===== config.mk =====
export PLATFORM = asap7
export DESIGN_NAME = serial_feeder
export DESIGN_NICKNAME = d
export VERILOG_FILES = /design/src/rtl/serial_feeder_pkg.sv /design/src/rtl/serial_feeder_bit_timer.sv /design/src/rtl/serial_feeder.sv
export SDC_FILE = /design/constraint.sdc
export NUM_CORES = 1
export LEC_CHECK = 0
export BUFFER_PORTS_ARGS = -buffer_cell BUFx2_ASAP7_75t_R
export CAP_MARGIN = 40
export CORE_ASPECT_RATIO = 0.7
export CORE_UTILIZATION = 43
export CORNER = BC
export DETAILED_ROUTE_END_ITERATION = 10
export GPL_ROUTABILITY_DRIVEN = 0
export PLACE_DENSITY = 0.69
export SYNTH_ARGS = -nofsm -noshare
export SYNTH_HDL_FRONTEND = slang
export SYNTH_SLANG_ARGS = --single-unit

===== constraint.sdc =====
# times in ps, capacitances in fF
create_clock -name clk -period 370 [get_ports clk]
set_input_delay 37 -clock clk [delete_from_list [all_inputs] [get_ports clk]]
set_output_delay 37 -clock clk [all_outputs]
set_load 10 [all_outputs]

===== src/rtl/serial_feeder_pkg.sv =====
// Shared types and sizes for the serial_feeder instruction serialiser.
package serial_feeder_pkg;

  typedef enum logic [1:0] {
    ST_IDLE = 2'd0,
    ST_OPC  = 2'd1,
    ST_OPR  = 2'd2,
    ST_GAP  = 2'd3
  } state_t;

  localparam int unsigned MAX_LEN = 16;
  localparam int unsigned FRAME_W = 2 + MAX_LEN;

  function automatic logic [4:0] clamp_len(input logic [4:0] len);
    return (len > 5'(MAX_LEN)) ? 5'(MAX_LEN) : len;
  endfunction

endpackage


===== src/rtl/serial_feeder_bit_timer.sv =====
// Per-bit phase timer: HALF_PERIOD low cycles then HALF_PERIOD high cycles.
module bit_timer
  import serial_feeder_pkg::*;
#(
  parameter int unsigned HALF_PERIOD = 2
) (
  input  logic clk,
  input  logic rst,
  input  logic i_run,
  input  logic i_restart,
  output logic o_phase_hi,
  output logic o_bit_end
);

  localparam logic [7:0] H_LAST = 8'(HALF_PERIOD - 1);

  logic [7:0] r_cnt;
  logic       r_hi;

  always_ff @(posedge clk or posedge rst) begin
    if (rst) begin
      r_cnt <= '0;
      r_hi  <= 1'b0;
    end else if (!i_run || i_restart) begin
      r_cnt <= '0;
      r_hi  <= 1'b0;
    end else if (r_cnt == H_LAST) begin
      r_cnt <= '0;
      r_hi  <= ~r_hi;
    end else begin
      r_cnt <= r_cnt + 8'd1;
    end
  end

  // The high flag is a flop, so the serial clock derived from it is glitch-free.
  assign o_phase_hi = r_hi;
  assign o_bit_end  = r_hi && (r_cnt == H_LAST);

endmodule


===== src/rtl/serial_feeder.sv =====
// Parallel frame to ser_clk/ser_data serialiser with idle gap between frames.
// Optional one-entry prefetch buffer: define SERIAL_FEEDER_PREFETCH_EN.
module serial_feeder
  import serial_feeder_pkg::*;
#(
  parameter int unsigned HALF_PERIOD = 2,
  parameter int unsigned GAP         = 4
) (
  input  logic                clk,
  input  logic                rst,
  input  logic                in_valid,
  output logic                in_ready,
  input  logic [1:0]          in_opcode,
  input  logic [MAX_LEN-1:0]  in_operand,
  input  logic [4:0]          in_len,
  output logic                ser_clk,
  output logic                ser_data,
  output logic                busy,
  output logic                done
);

  localparam logic [7:0] GAP_LAST = 8'(GAP - 1);

  state_t               r_state, w_next;
  logic [FRAME_W-1:0]   r_shift;
  logic [4:0]           r_len, r_bits;
  logic [7:0]           r_gap;
  logic                 w_load, w_shift, w_xfer, w_have, w_sending;
  logic                 w_phase_hi, w_bit_end;
  logic [1:0]           w_src_op;
  logic [MAX_LEN-1:0]   w_src_opd;
  logic [4:0]           w_src_len;

  assign w_xfer = in_valid & in_ready;

`ifdef SERIAL_FEEDER_PREFETCH_EN
  logic                 r_buf_valid;
  logic [1:0]           r_buf_op;
  logic [MAX_LEN-1:0]   r_buf_opd;
  logic [4:0]           r_buf_len;

  assign in_ready  = !r_buf_valid;
  assign w_have    = r_buf_valid | w_xfer;
  assign w_src_op  = r_buf_valid ? r_buf_op  : in_opcode;
  assign w_src_opd = r_buf_valid ? r_buf_opd : in_operand;
  assign w_src_len = r_buf_valid ? r_buf_len : in_len;

  // A transfer coinciding with a load bypasses the buffer; otherwise it is parked.
  always_ff @(posedge clk or posedge rst) begin
    if (rst) begin
      r_buf_valid <= 1'b0;
      r_buf_op    <= '0;
      r_buf_opd   <= '0;
      r_buf_len   <= '0;
    end else if (w_load && r_buf_valid) begin
      r_buf_valid <= 1'b0;
    end else if (w_xfer && !w_load) begin
      r_buf_valid <= 1'b1;
      r_buf_op    <= in_opcode;
      r_buf_opd   <= in_operand;
      r_buf_len   <= in_len;
    end
  end
`else
  assign in_ready  = (r_state == ST_IDLE);
  assign w_have    = w_xfer;
  assign w_src_op  = in_opcode;
  assign w_src_opd = in_operand;
  assign w_src_len = in_len;
`endif

  assign w_sending = (r_state == ST_OPC) || (r_state == ST_OPR);

  bit_timer #(.HALF_PERIOD(HALF_PERIOD)) u_timer (
    .clk        (clk),
    .rst        (rst),
    .i_run      (w_sending),
    .i_restart  (w_load),
    .o_phase_hi (w_phase_hi),
    .o_bit_end  (w_bit_end)
  );

  always_ff @(posedge clk or posedge rst) begin
    if (rst) r_state <= ST_IDLE;
    else     r_state <= w_next;
  end

  always_comb begin
    w_next  = r_state;
    w_load  = 1'b0;
    w_shift = 1'b0;
    case (r_state)
      ST_IDLE: begin
        if (w_have) begin
          w_next = ST_OPC;
          w_load = 1'b1;
        end
      end
      ST_OPC: begin
        if (w_bit_end) begin
          w_shift = 1'b1;
          if (r_bits == '0) w_next = (r_len == '0) ? ST_GAP : ST_OPR;
        end
      end
      ST_OPR: begin
        if (w_bit_end) begin
          w_shift = 1'b1;
          if (r_bits == '0) w_next = ST_GAP;
        end
      end
      ST_GAP: begin
        if (r_gap == GAP_LAST) begin
          if (w_have) begin
            w_next = ST_OPC;
            w_load = 1'b1;
          end else begin
            w_next = ST_IDLE;
          end
        end
      end
      default: w_next = ST_IDLE;
    endcase
  end

  // r_bits counts remaining bits of the current section, reloaded for the operand.
  always_ff @(posedge clk or posedge rst) begin
    if (rst) begin
      r_shift <= '0;
      r_len   <= '0;
      r_bits  <= '0;
      r_gap   <= '0;
    end else if (w_load) begin
      r_shift <= {w_src_op, w_src_opd};
      r_len   <= clamp_len(w_src_len);
      r_bits  <= 5'd1;
      r_gap   <= '0;
    end else begin
      if (w_shift) begin
        r_shift <= {r_shift[FRAME_W-2:0], 1'b0};
        if (r_bits != '0)            r_bits <= r_bits - 5'd1;
        else if (r_state == ST_OPC)  r_bits <= r_len - 5'd1;
      end
      if (r_state == ST_GAP) r_gap <= r_gap + 8'd1;
      else                   r_gap <= '0;
    end
  end

  assign ser_clk  = w_phase_hi;
  assign ser_data = w_sending & r_shift[FRAME_W-1];
  assign busy     = (r_state != ST_IDLE);
  assign done     = (r_state == ST_GAP) && (r_gap == '0);

endmodule


==> summary.md, run 1 <==
| Metric | Value |
|---|---|
| Status | `finished clean` |
| Via count | `2522` |
| Clock Tree Buf Depth | `2` |
| Final worst setup slack | `111 ps` |
| Drt wl/cell | `1.72 um` |
| Area Growth Syn to Fin | `17.0%` |
| Hold Worst Slack | `1.81 ps` |
| Power Density | `17500 nW/um^2` |
| Worst skew pair latency | `43 ps` |
| Seq cells post-synth | `47` |
| Setup Fix Bufs, Post-CTS | `0` |
| Fmax | `3870 MHz` |
| Height of the chip | `9.74 um` |
| Crit Path Class | `flop to primary output` |
| Ant. Diodes | `0` |
| CTS sink count | `47` |
| CP Cell Sequence | `XOR2x2 > AND2x2 > BUFx2` |
| Slew Viols, Final | `0` |
| Die width | `13.1 um` |
| RSZ-0062 raised after global routing | `false` |
| Max_cap viols | `0` |
| CTS Hold Bufs | `0` |
| H-tree levels | `2` |
| R2R Path End | `r_shift[3]$_DFFE_PP0P_` |
| Tmin final | `259 ps` |
| Sequential share of the synthesized area | `48.4%` |
| Pin count of the biggest net entering global routing | `27` |
| Fin cells | `374` |
| Die area | `127 sq um` |
| Global-route wire length before repair | `1.08 mm` |
| Worst Clk Skew | `3.31 ps` |
| Kind of end point of the critical path | `primary output` |
| CTS buffer count | `5` |
| DP Wirelength | `481 um` |
| Max VDD drop | `6420 uV` |
| Mapped Avg Cell Area | `0.153 sq um` |
| Core Rows | `28` |
| Number of remaining DRC errors | `0` |
| Slew @ Worst Pin | `83.4 ps` |
| CTS tree | `done` |
| Drt via density | `6.74` |
| Fin nets | `343` |
| Buffers on Ports | `30` |
| Critical Path RT | `333 ps` |
| Crit share post-route | `69.9%` |
| Finish-stage setup viols | `0` |
| Arrival @ worst endpoint | `222 ps` |
| 1st-pass router iterations | `4` |
| CTS root buf | `BUFx4` |
| FF-to-FF Start | `r_state[0]$_DFFE_PP0P_` |
| Worst slack at placement | `148 ps` |
| Final hold vios | `0` |
| Worst-path fanout max | `23` |
| Aggregate global routing overflow | `0` |
| Hold WC Path Type | `primary input to asynchronous set/reset pin` |
| Max_slew headroom | `73.9%` |
| Post-Syn Instances | `240` |
| Share of cells above drive strength 1 | `27.4%` |
| Synth unique cells | `34` |
| Worst reg2reg setup slack | `144 ps` |
| R2R cell count | `6` |
| CTS clk-pin slew, worst paths | `19 ps` |
| Placed Instances | `365` |
| Total I/O pin count | `31` |
| Setup TNS | `0 ps` |
| Worst Setup Start Kind | `flop` |
| Global Route Usage Sum | `6.45%` |
| Number of routed nets with antenna violations | `0` |
| Vias in the first global route | `2373` |
| Cell area after synthesis | `36.8 sq um` |
| Starting Density | `44.2%` |
| LEAKAGE | `20.1 nW` |
| Post-CTS resize count | `0` |
| Core ar. | `83.3 sq um` |
| Final wirelength | `642 um` |
| Slowest-stage cell, CP | `DFFASRHQNx1` |
| Yosys warning count | `1` |
| Iter 0 DRT Violations | `55` |
| Critical Path Max Stage Delay | `64 ps` |
[where the power goes]
group | switching, W | total, W | internal, W | leakage [nW]
clock | 0.0000591 | 0.000119 | 0.0000602 | 0.728
combinational | 0.000134 | 0.000296 | 0.000162 | 14.1
sequential | 0.0000632 | 0.000338 | 0.000275 | 5.28
[cells in the mapped netlist, drive strengths merged]
| library cell | instances | share of area (%) |
|---|---|---|
| NAND3 | 2 | 0.87 |
| INV | 30 | 3.6 |
| OR3 | 7 | 1.7 |
| AND4 | 6 | 1.7 |
| TIEHI | 1 | 0.12 |
| AND3 | 30 | 7.1 |
| AO32 | 4 | 1.3 |
| DFFASRHQN | 47 | 48 |
| OR4 | 2 | 0.55 |
| AO21 | 14 | 3.4 |
| AOI211 | 3 | 1.4 |
| OA31 | 4 | 2.4 |
| OAI21 | 3 | 0.95 |
| OA21 | 6 | 1.7 |
| BUF | 10 | 2.9 |
| XNOR2 | 3 | 1.3 |
| AND5 | 1 | 0.79 |
| OAI22 | 2 | 0.79 |
| AND2 | 12 | 2.9 |
| OR2 | 7 | 1.7 |
| AO221 | 11 | 4.4 |
| AOI21 | 6 | 1.9 |
| NAND2 | 15 | 3.7 |
| XOR2 | 5 | 2.2 |
| OA211 | 1 | 0.32 |
| NOR2 | 8 | 1.9 |
[cell usage in the layout (no fill, tap or decap), types with 2 or more instances in the layout]
| cell type | Yosys | layout |
|---|---|---|
| AND2x2 | 12 | 12 |
| AND3x1 | 30 | 30 |
| AND4x1 | 5 | 5 |
| AO21x1 | 11 | 11 |
| AO21x2 | 3 | 3 |
| AO221x1 | 10 | 10 |
| AO32x1 | 4 | 4 |
| AOI211x1 | 3 | 3 |
| AOI21x1 | 6 | 6 |
| BUFx2 | 4 | 31 |
| BUFx3 | 2 | 2 |
| BUFx4 | 0 | 5 |
| BUFx8 | 1 | 2 |
| DFFASRHQNx1 | 47 | 47 |
| INVx1 | 30 | 30 |
| NAND2x1 | 14 | 14 |
| NAND3x1 | 2 | 2 |
| NOR2x1 | 8 | 8 |
| OA21x2 | 6 | 6 |
| OA31x2 | 4 | 4 |
| OAI21x1 | 3 | 3 |
| OAI22x1 | 2 | 2 |
| OR2x2 | 6 | 6 |
| OR3x1 | 7 | 7 |
| OR4x1 | 2 | 2 |
| TIEHIx1 | 1 | 47 |
| XNOR2x2 | 3 | 3 |
| XOR2x2 | 5 | 5 |
[cells by family (layout without fill, tap and decap cells)]
group,after synthesis,in the layout,synth area share (%)
compound gates,54,54,18.5
xor+xnor,8,8,3.49
buf+inv,40,72,6.50
flops,47,47,48.4
other cells,1,47,0.119
simple gates,90,90,22.9
[worst max-delay path by stage]
| stage | start | end | slack [ps] |
|---|---|---|---|
| 6_report | r_state[0]$_DFFE_PP0P_ | ser_data | 111 |
| 5_1_grt | r_state[0]$_DFFE_PP0P_ | ser_data | 106 |
| 4_1_cts | r_state[0]$_DFFE_PP0P_ | ser_data | 114 |
| 3_5_place_dp | r_state[0]$_DFFE_PP0P_ | r_shift[3]$_DFFE_PP0P_ | 148 |
| 3_3_place_gp | r_state[0]$_DFFE_PP0P_ | r_shift[3]$_DFFE_PP0P_ | 149 |
| 2_1_floorplan | r_state[0]$_DFFE_PP0P_ | ser_data | 169 |
[worst max-delay path: cells and delay by family (launching register included)]
family	cells	cell delay [ps]
xor gates and xnor gates	1	57
and+or+nand+nor	1	25
buffers and inverters	1	26
DFF	1	64
[stage by stage]
stage	util (%)	total power [W]	instance area [sq um]
after floorplan	-	0.000598	38.8
after global placement	50.1	0.000633	41.7
after detailed placement	50.3	0.000637	41.9
after CTS	51.4	0.000753	42.8
after global routing	51.7	0.000776	43.1
final	51.7	0.000753	43.1
[layout make-up]
class / instances / area (sq um)
tie: 47 / 2.06
tap: 56 / 1.63
multi-input combinational: 152 / 16.5
sequential: 47 / 17.8
timing repair buffer: 34 / 2.77
fill: 422 / 40.2
clock buffer: 8 / 0.933
inverter: 30 / 1.31
[routing by layer]
layer / up-vias / part of all wire, % / GRT usage [%] / routed length [um]
M6: 0 / 0 / 0 / 0
M4: 20 / 12 / 2.59 / 76
M7: - / 0 / 0 / 0
M3: 155 / 44 / 11.3 / 280
M2: 1410 / 41 / 16.3 / 266
M1: 937 / - / - / -
M5: 0 / 3.0 / 1.74 / 19
[registers in the layout, summed over array words and instances (netlist names)]
| name | flops |
|---|---|
| r_shift | 18 |
| u_timer.o_phase_hi | 1 |
| r_len | 5 |
| r_bits | 5 |
| r_gap | 8 |
| r_state | 2 |
| u_timer.r_cnt | 8 |
Note: power is estimated with default switching activity, not from simulation.
==> run 2, diff against run 1 <==
- clock period: 370 -> 270 ps (I/O delays scaled with it)
==> summary.md, run 2 (synthesis results as in run 1) <==
| Metric | Value |
|---|---|
| Status | `finished clean` |
| RSZ-0062 raised after global routing | `false` |
| CTS tree | `done` |
| Crit path max-delay family | `flip-flops` |
| Ant. Diodes | `0 (unchanged)` |
| Tmin final | `247 ps` |
| Die width | `13.1 um (unchanged)` |
| H-tree levels | `2 (unchanged)` |
| Fin nets | `358 (+4.4%)` |
| Final worst setup slack | `22.6 ps (-88.9 ps)` |
| Fin cells | `389 (+4.0%)` |
| Arrival @ worst endpoint | `220 ps (about the same)` |
| Drt via density | `6.48 (-3.9%)` |
| Top reg by flops | `r_shift` |
| Critical Path RT | `243 ps (-90 ps)` |
| Critical Path Max Stage Delay | `64 ps (about the same)` |
| Aggregate global routing overflow | `0 (unchanged)` |
| Setup Fix Bufs, Post-CTS | `0 (unchanged)` |
| Vias in the first global route | `2341 (-1.3%)` |
| Kind of end point of the critical path | `primary output` |
| Max reg flops | `18 (unchanged)` |
| Worst Setup Start Kind | `flop` |
| Part of the power in registers | `44.6% (-0.3 points)` |
| Total I/O pin count | `31 (unchanged)` |
| Die area | `127 sq um (unchanged)` |
| Worst Min Path Start | `in_valid` |
| FF-to-FF Start | `u_timer.r_cnt[4]$_DFF_PP0_` |
| Number of routed nets with antenna violations | `0 (unchanged)` |
| Crit share post-route | `91.6%` |
| Max VDD drop | `9200 uV (+43%)` |
| Buffers on Ports | `30 (unchanged)` |
| Worst slack at placement | `53.1 ps (-94.6 ps)` |
| Iter 0 DRT Violations | `99 (+80%)` |
| Area Growth Syn to Fin | `19.5%` |
| CTS sink count | `47 (unchanged)` |
| Max_slew headroom | `65.2% (-8.7 points)` |
| Max_cap viols | `0 (unchanged)` |
| Worst skew pair latency | `44 ps (about the same)` |
| Final wirelength | `646 um (+0.62%)` |
| Hold WC Path Type | `primary input to flop` |
| LEAKAGE | `20.5 nW (+2.2%)` |
| Core Rows | `28 (unchanged)` |
| Number of remaining DRC errors | `0 (unchanged)` |
| 1st-pass router iterations | `3 (-1)` |
| Sw Pwr | `0.000360 W (+41%)` |
| Pin count of the biggest net entering global routing | `48 (+78%)` |
| CTS clk-pin slew, worst paths | `20 ps (+2 ps)` |
| DP Wirelength | `458 um (-4.8%)` |
| Crit Path Class | `flop to primary output` |
| Most frequent cells in the layout | `DFFASRHQNx1, TIEHIx1, BUFx2` |
| Hold Worst Slack | `1.24 ps (-0.571 ps)` |
| Placed Instances | `365 (unchanged)` |
| Slew @ Worst Pin | `111 ps (+27.8 ps)` |
| Power Density | `23600 nW/um^2 (+35%)` |
| Slowest-stage cell, CP | `DFFASRHQNx1` |
| Share of cells above drive strength 1 | `30.6% (+3.3 points)` |
| Clock Tree Buf Depth | `2 (unchanged)` |
| Global-route wire length before repair | `1.07 mm (-1.1%)` |
| Clock power share | `16.0% (+0.2 points)` |
| Finish-stage setup viols | `0 (unchanged)` |
| Slew Viols, Final | `0 (unchanged)` |
| Worst-path fanout max | `23 (unchanged)` |
| Comb pwr share | `39.3% (about the same)` |
| Worst Clk Skew | `3.36 ps (+0.0500 ps)` |
| Drt wl/cell | `1.66 um (-3.3%)` |
| Int Pwr | `0.000675 W (+36%)` |
| Largest regs | `r_shift (18), r_gap (8), u_timer.r_cnt (8)` |
| CTS buffer count | `5 (unchanged)` |
| Fraction of power spent switching nets | `34.8% (+0.81 points)` |
| Core ar. | `83.3 sq um (unchanged)` |
| CP Cell Sequence | `XOR2x2 > AND2x2 > BUFx2` |
| Global Route Usage Sum | `6.38% (-0.074 points)` |
| Starting Density | `44.2% (unchanged)` |
| Setup TNS | `0 ps (unchanged)` |
| Height of the chip | `9.74 um (unchanged)` |
| Crit path from | `r_state[0]$_DFFE_PP0P_` |
| FILL cells | `439 (+4.0%)` |
| CTS root buf | `BUFx4` |
| Fmax | `4040 MHz` |
| Via count | `2522 (unchanged)` |
| Final hold vios | `0 (unchanged)` |
| WP buf/inv | `1 (unchanged)` |
==> run 2: changes by cell type in the layout (fill, tap and decap cells not counted), sizes merged <==
cell / delta
INV: +2
BUF: +13
==> run 2: path summary, 6_finish.rpt <==
check | end | depth (start not counted) | slack (ps)
max | ser_data | 3 | 23
min | r_shift[0]$_DFFE_PP0P_ | 2 | 1
max reg2reg | r_shift[3]$_DFFE_PP0P_ | 6 | 49
min reg2reg | r_shift[14]$_DFFE_PP0P_ | 1 | 41
max in group asynchronous | r_bits[2]$_DFFE_PP0P_ | 3 | 230
min in group asynchronous | r_shift[0]$_DFFE_PP0P_ | 3 | 12
==> run 2: area by class of cell <==
cell class / count / area [sq um] / area share, %
timing repair buffer: 49 / 3.67 / 8.36
multi-input combinational: 152 / 16.5 / 37.6
tap: 56 / 1.63 / 3.71
inverter: 30 / 1.31 / 2.99
clock buffer: 6 / 0.744 / 1.69
sequential: 47 / 17.8 / 40.5
clock inverter: 2 / 0.175 / 0.398
tie: 47 / 2.06 / 4.68
==> run 2: what timing repair did <==
item                                    in CTS  in global routing
endpoints found under the hold margin       16                  0
resized for setup                            0                  0
hold buffers                                16                  0
endpoints found under the setup margin       0                  0
==> run 2: per-stage QoR <==
step	instance area [sq um]	utilization, %	total power [W]
global placement	41.7	50.1	0.000868
CTS	44.0	52.8	0.00104
finish	44.0	52.8	0.00104
detailed placement	41.9	50.3	0.000871
floorplan	38.8	-	0.000820
global route	44.0	52.8	0.00107
==> run 2: worst reg2reg max path: stages (launching register included) <==
cell and delay (ps):
DFFASRHQNx1 52, AND4x2 34, AND5x2 47, AOI21x1 25, BUFx6f 25, NAND2x1 10, OA21x2 17
==> run 2: metal layers <==
metal  global-route usage (%)  up-vias  wire (um)
M7                          0        -          0
M2                       16.3     1421        280
M6                          0        0          0
M5                       1.55        0         18
M1                          -      967          -
M4                       2.46       22         50
M3                       11.2      112        297
==> run 2: power by group through the flow <==
stage / logic [W] / clock network (W) / registers [W]
2_1_floorplan: 0.000362 / 0 / 0.000458
3_5_place_dp: 0.000401 / 0 / 0.000469
3_3_place_gp: 0.000399 / 0 / 0.000469
4_1_cts: 0.000408 / 0.000167 / 0.000462
6_report: 0.000407 / 0.000166 / 0.000462
5_1_grt: 0.000425 / 0.000171 / 0.000470
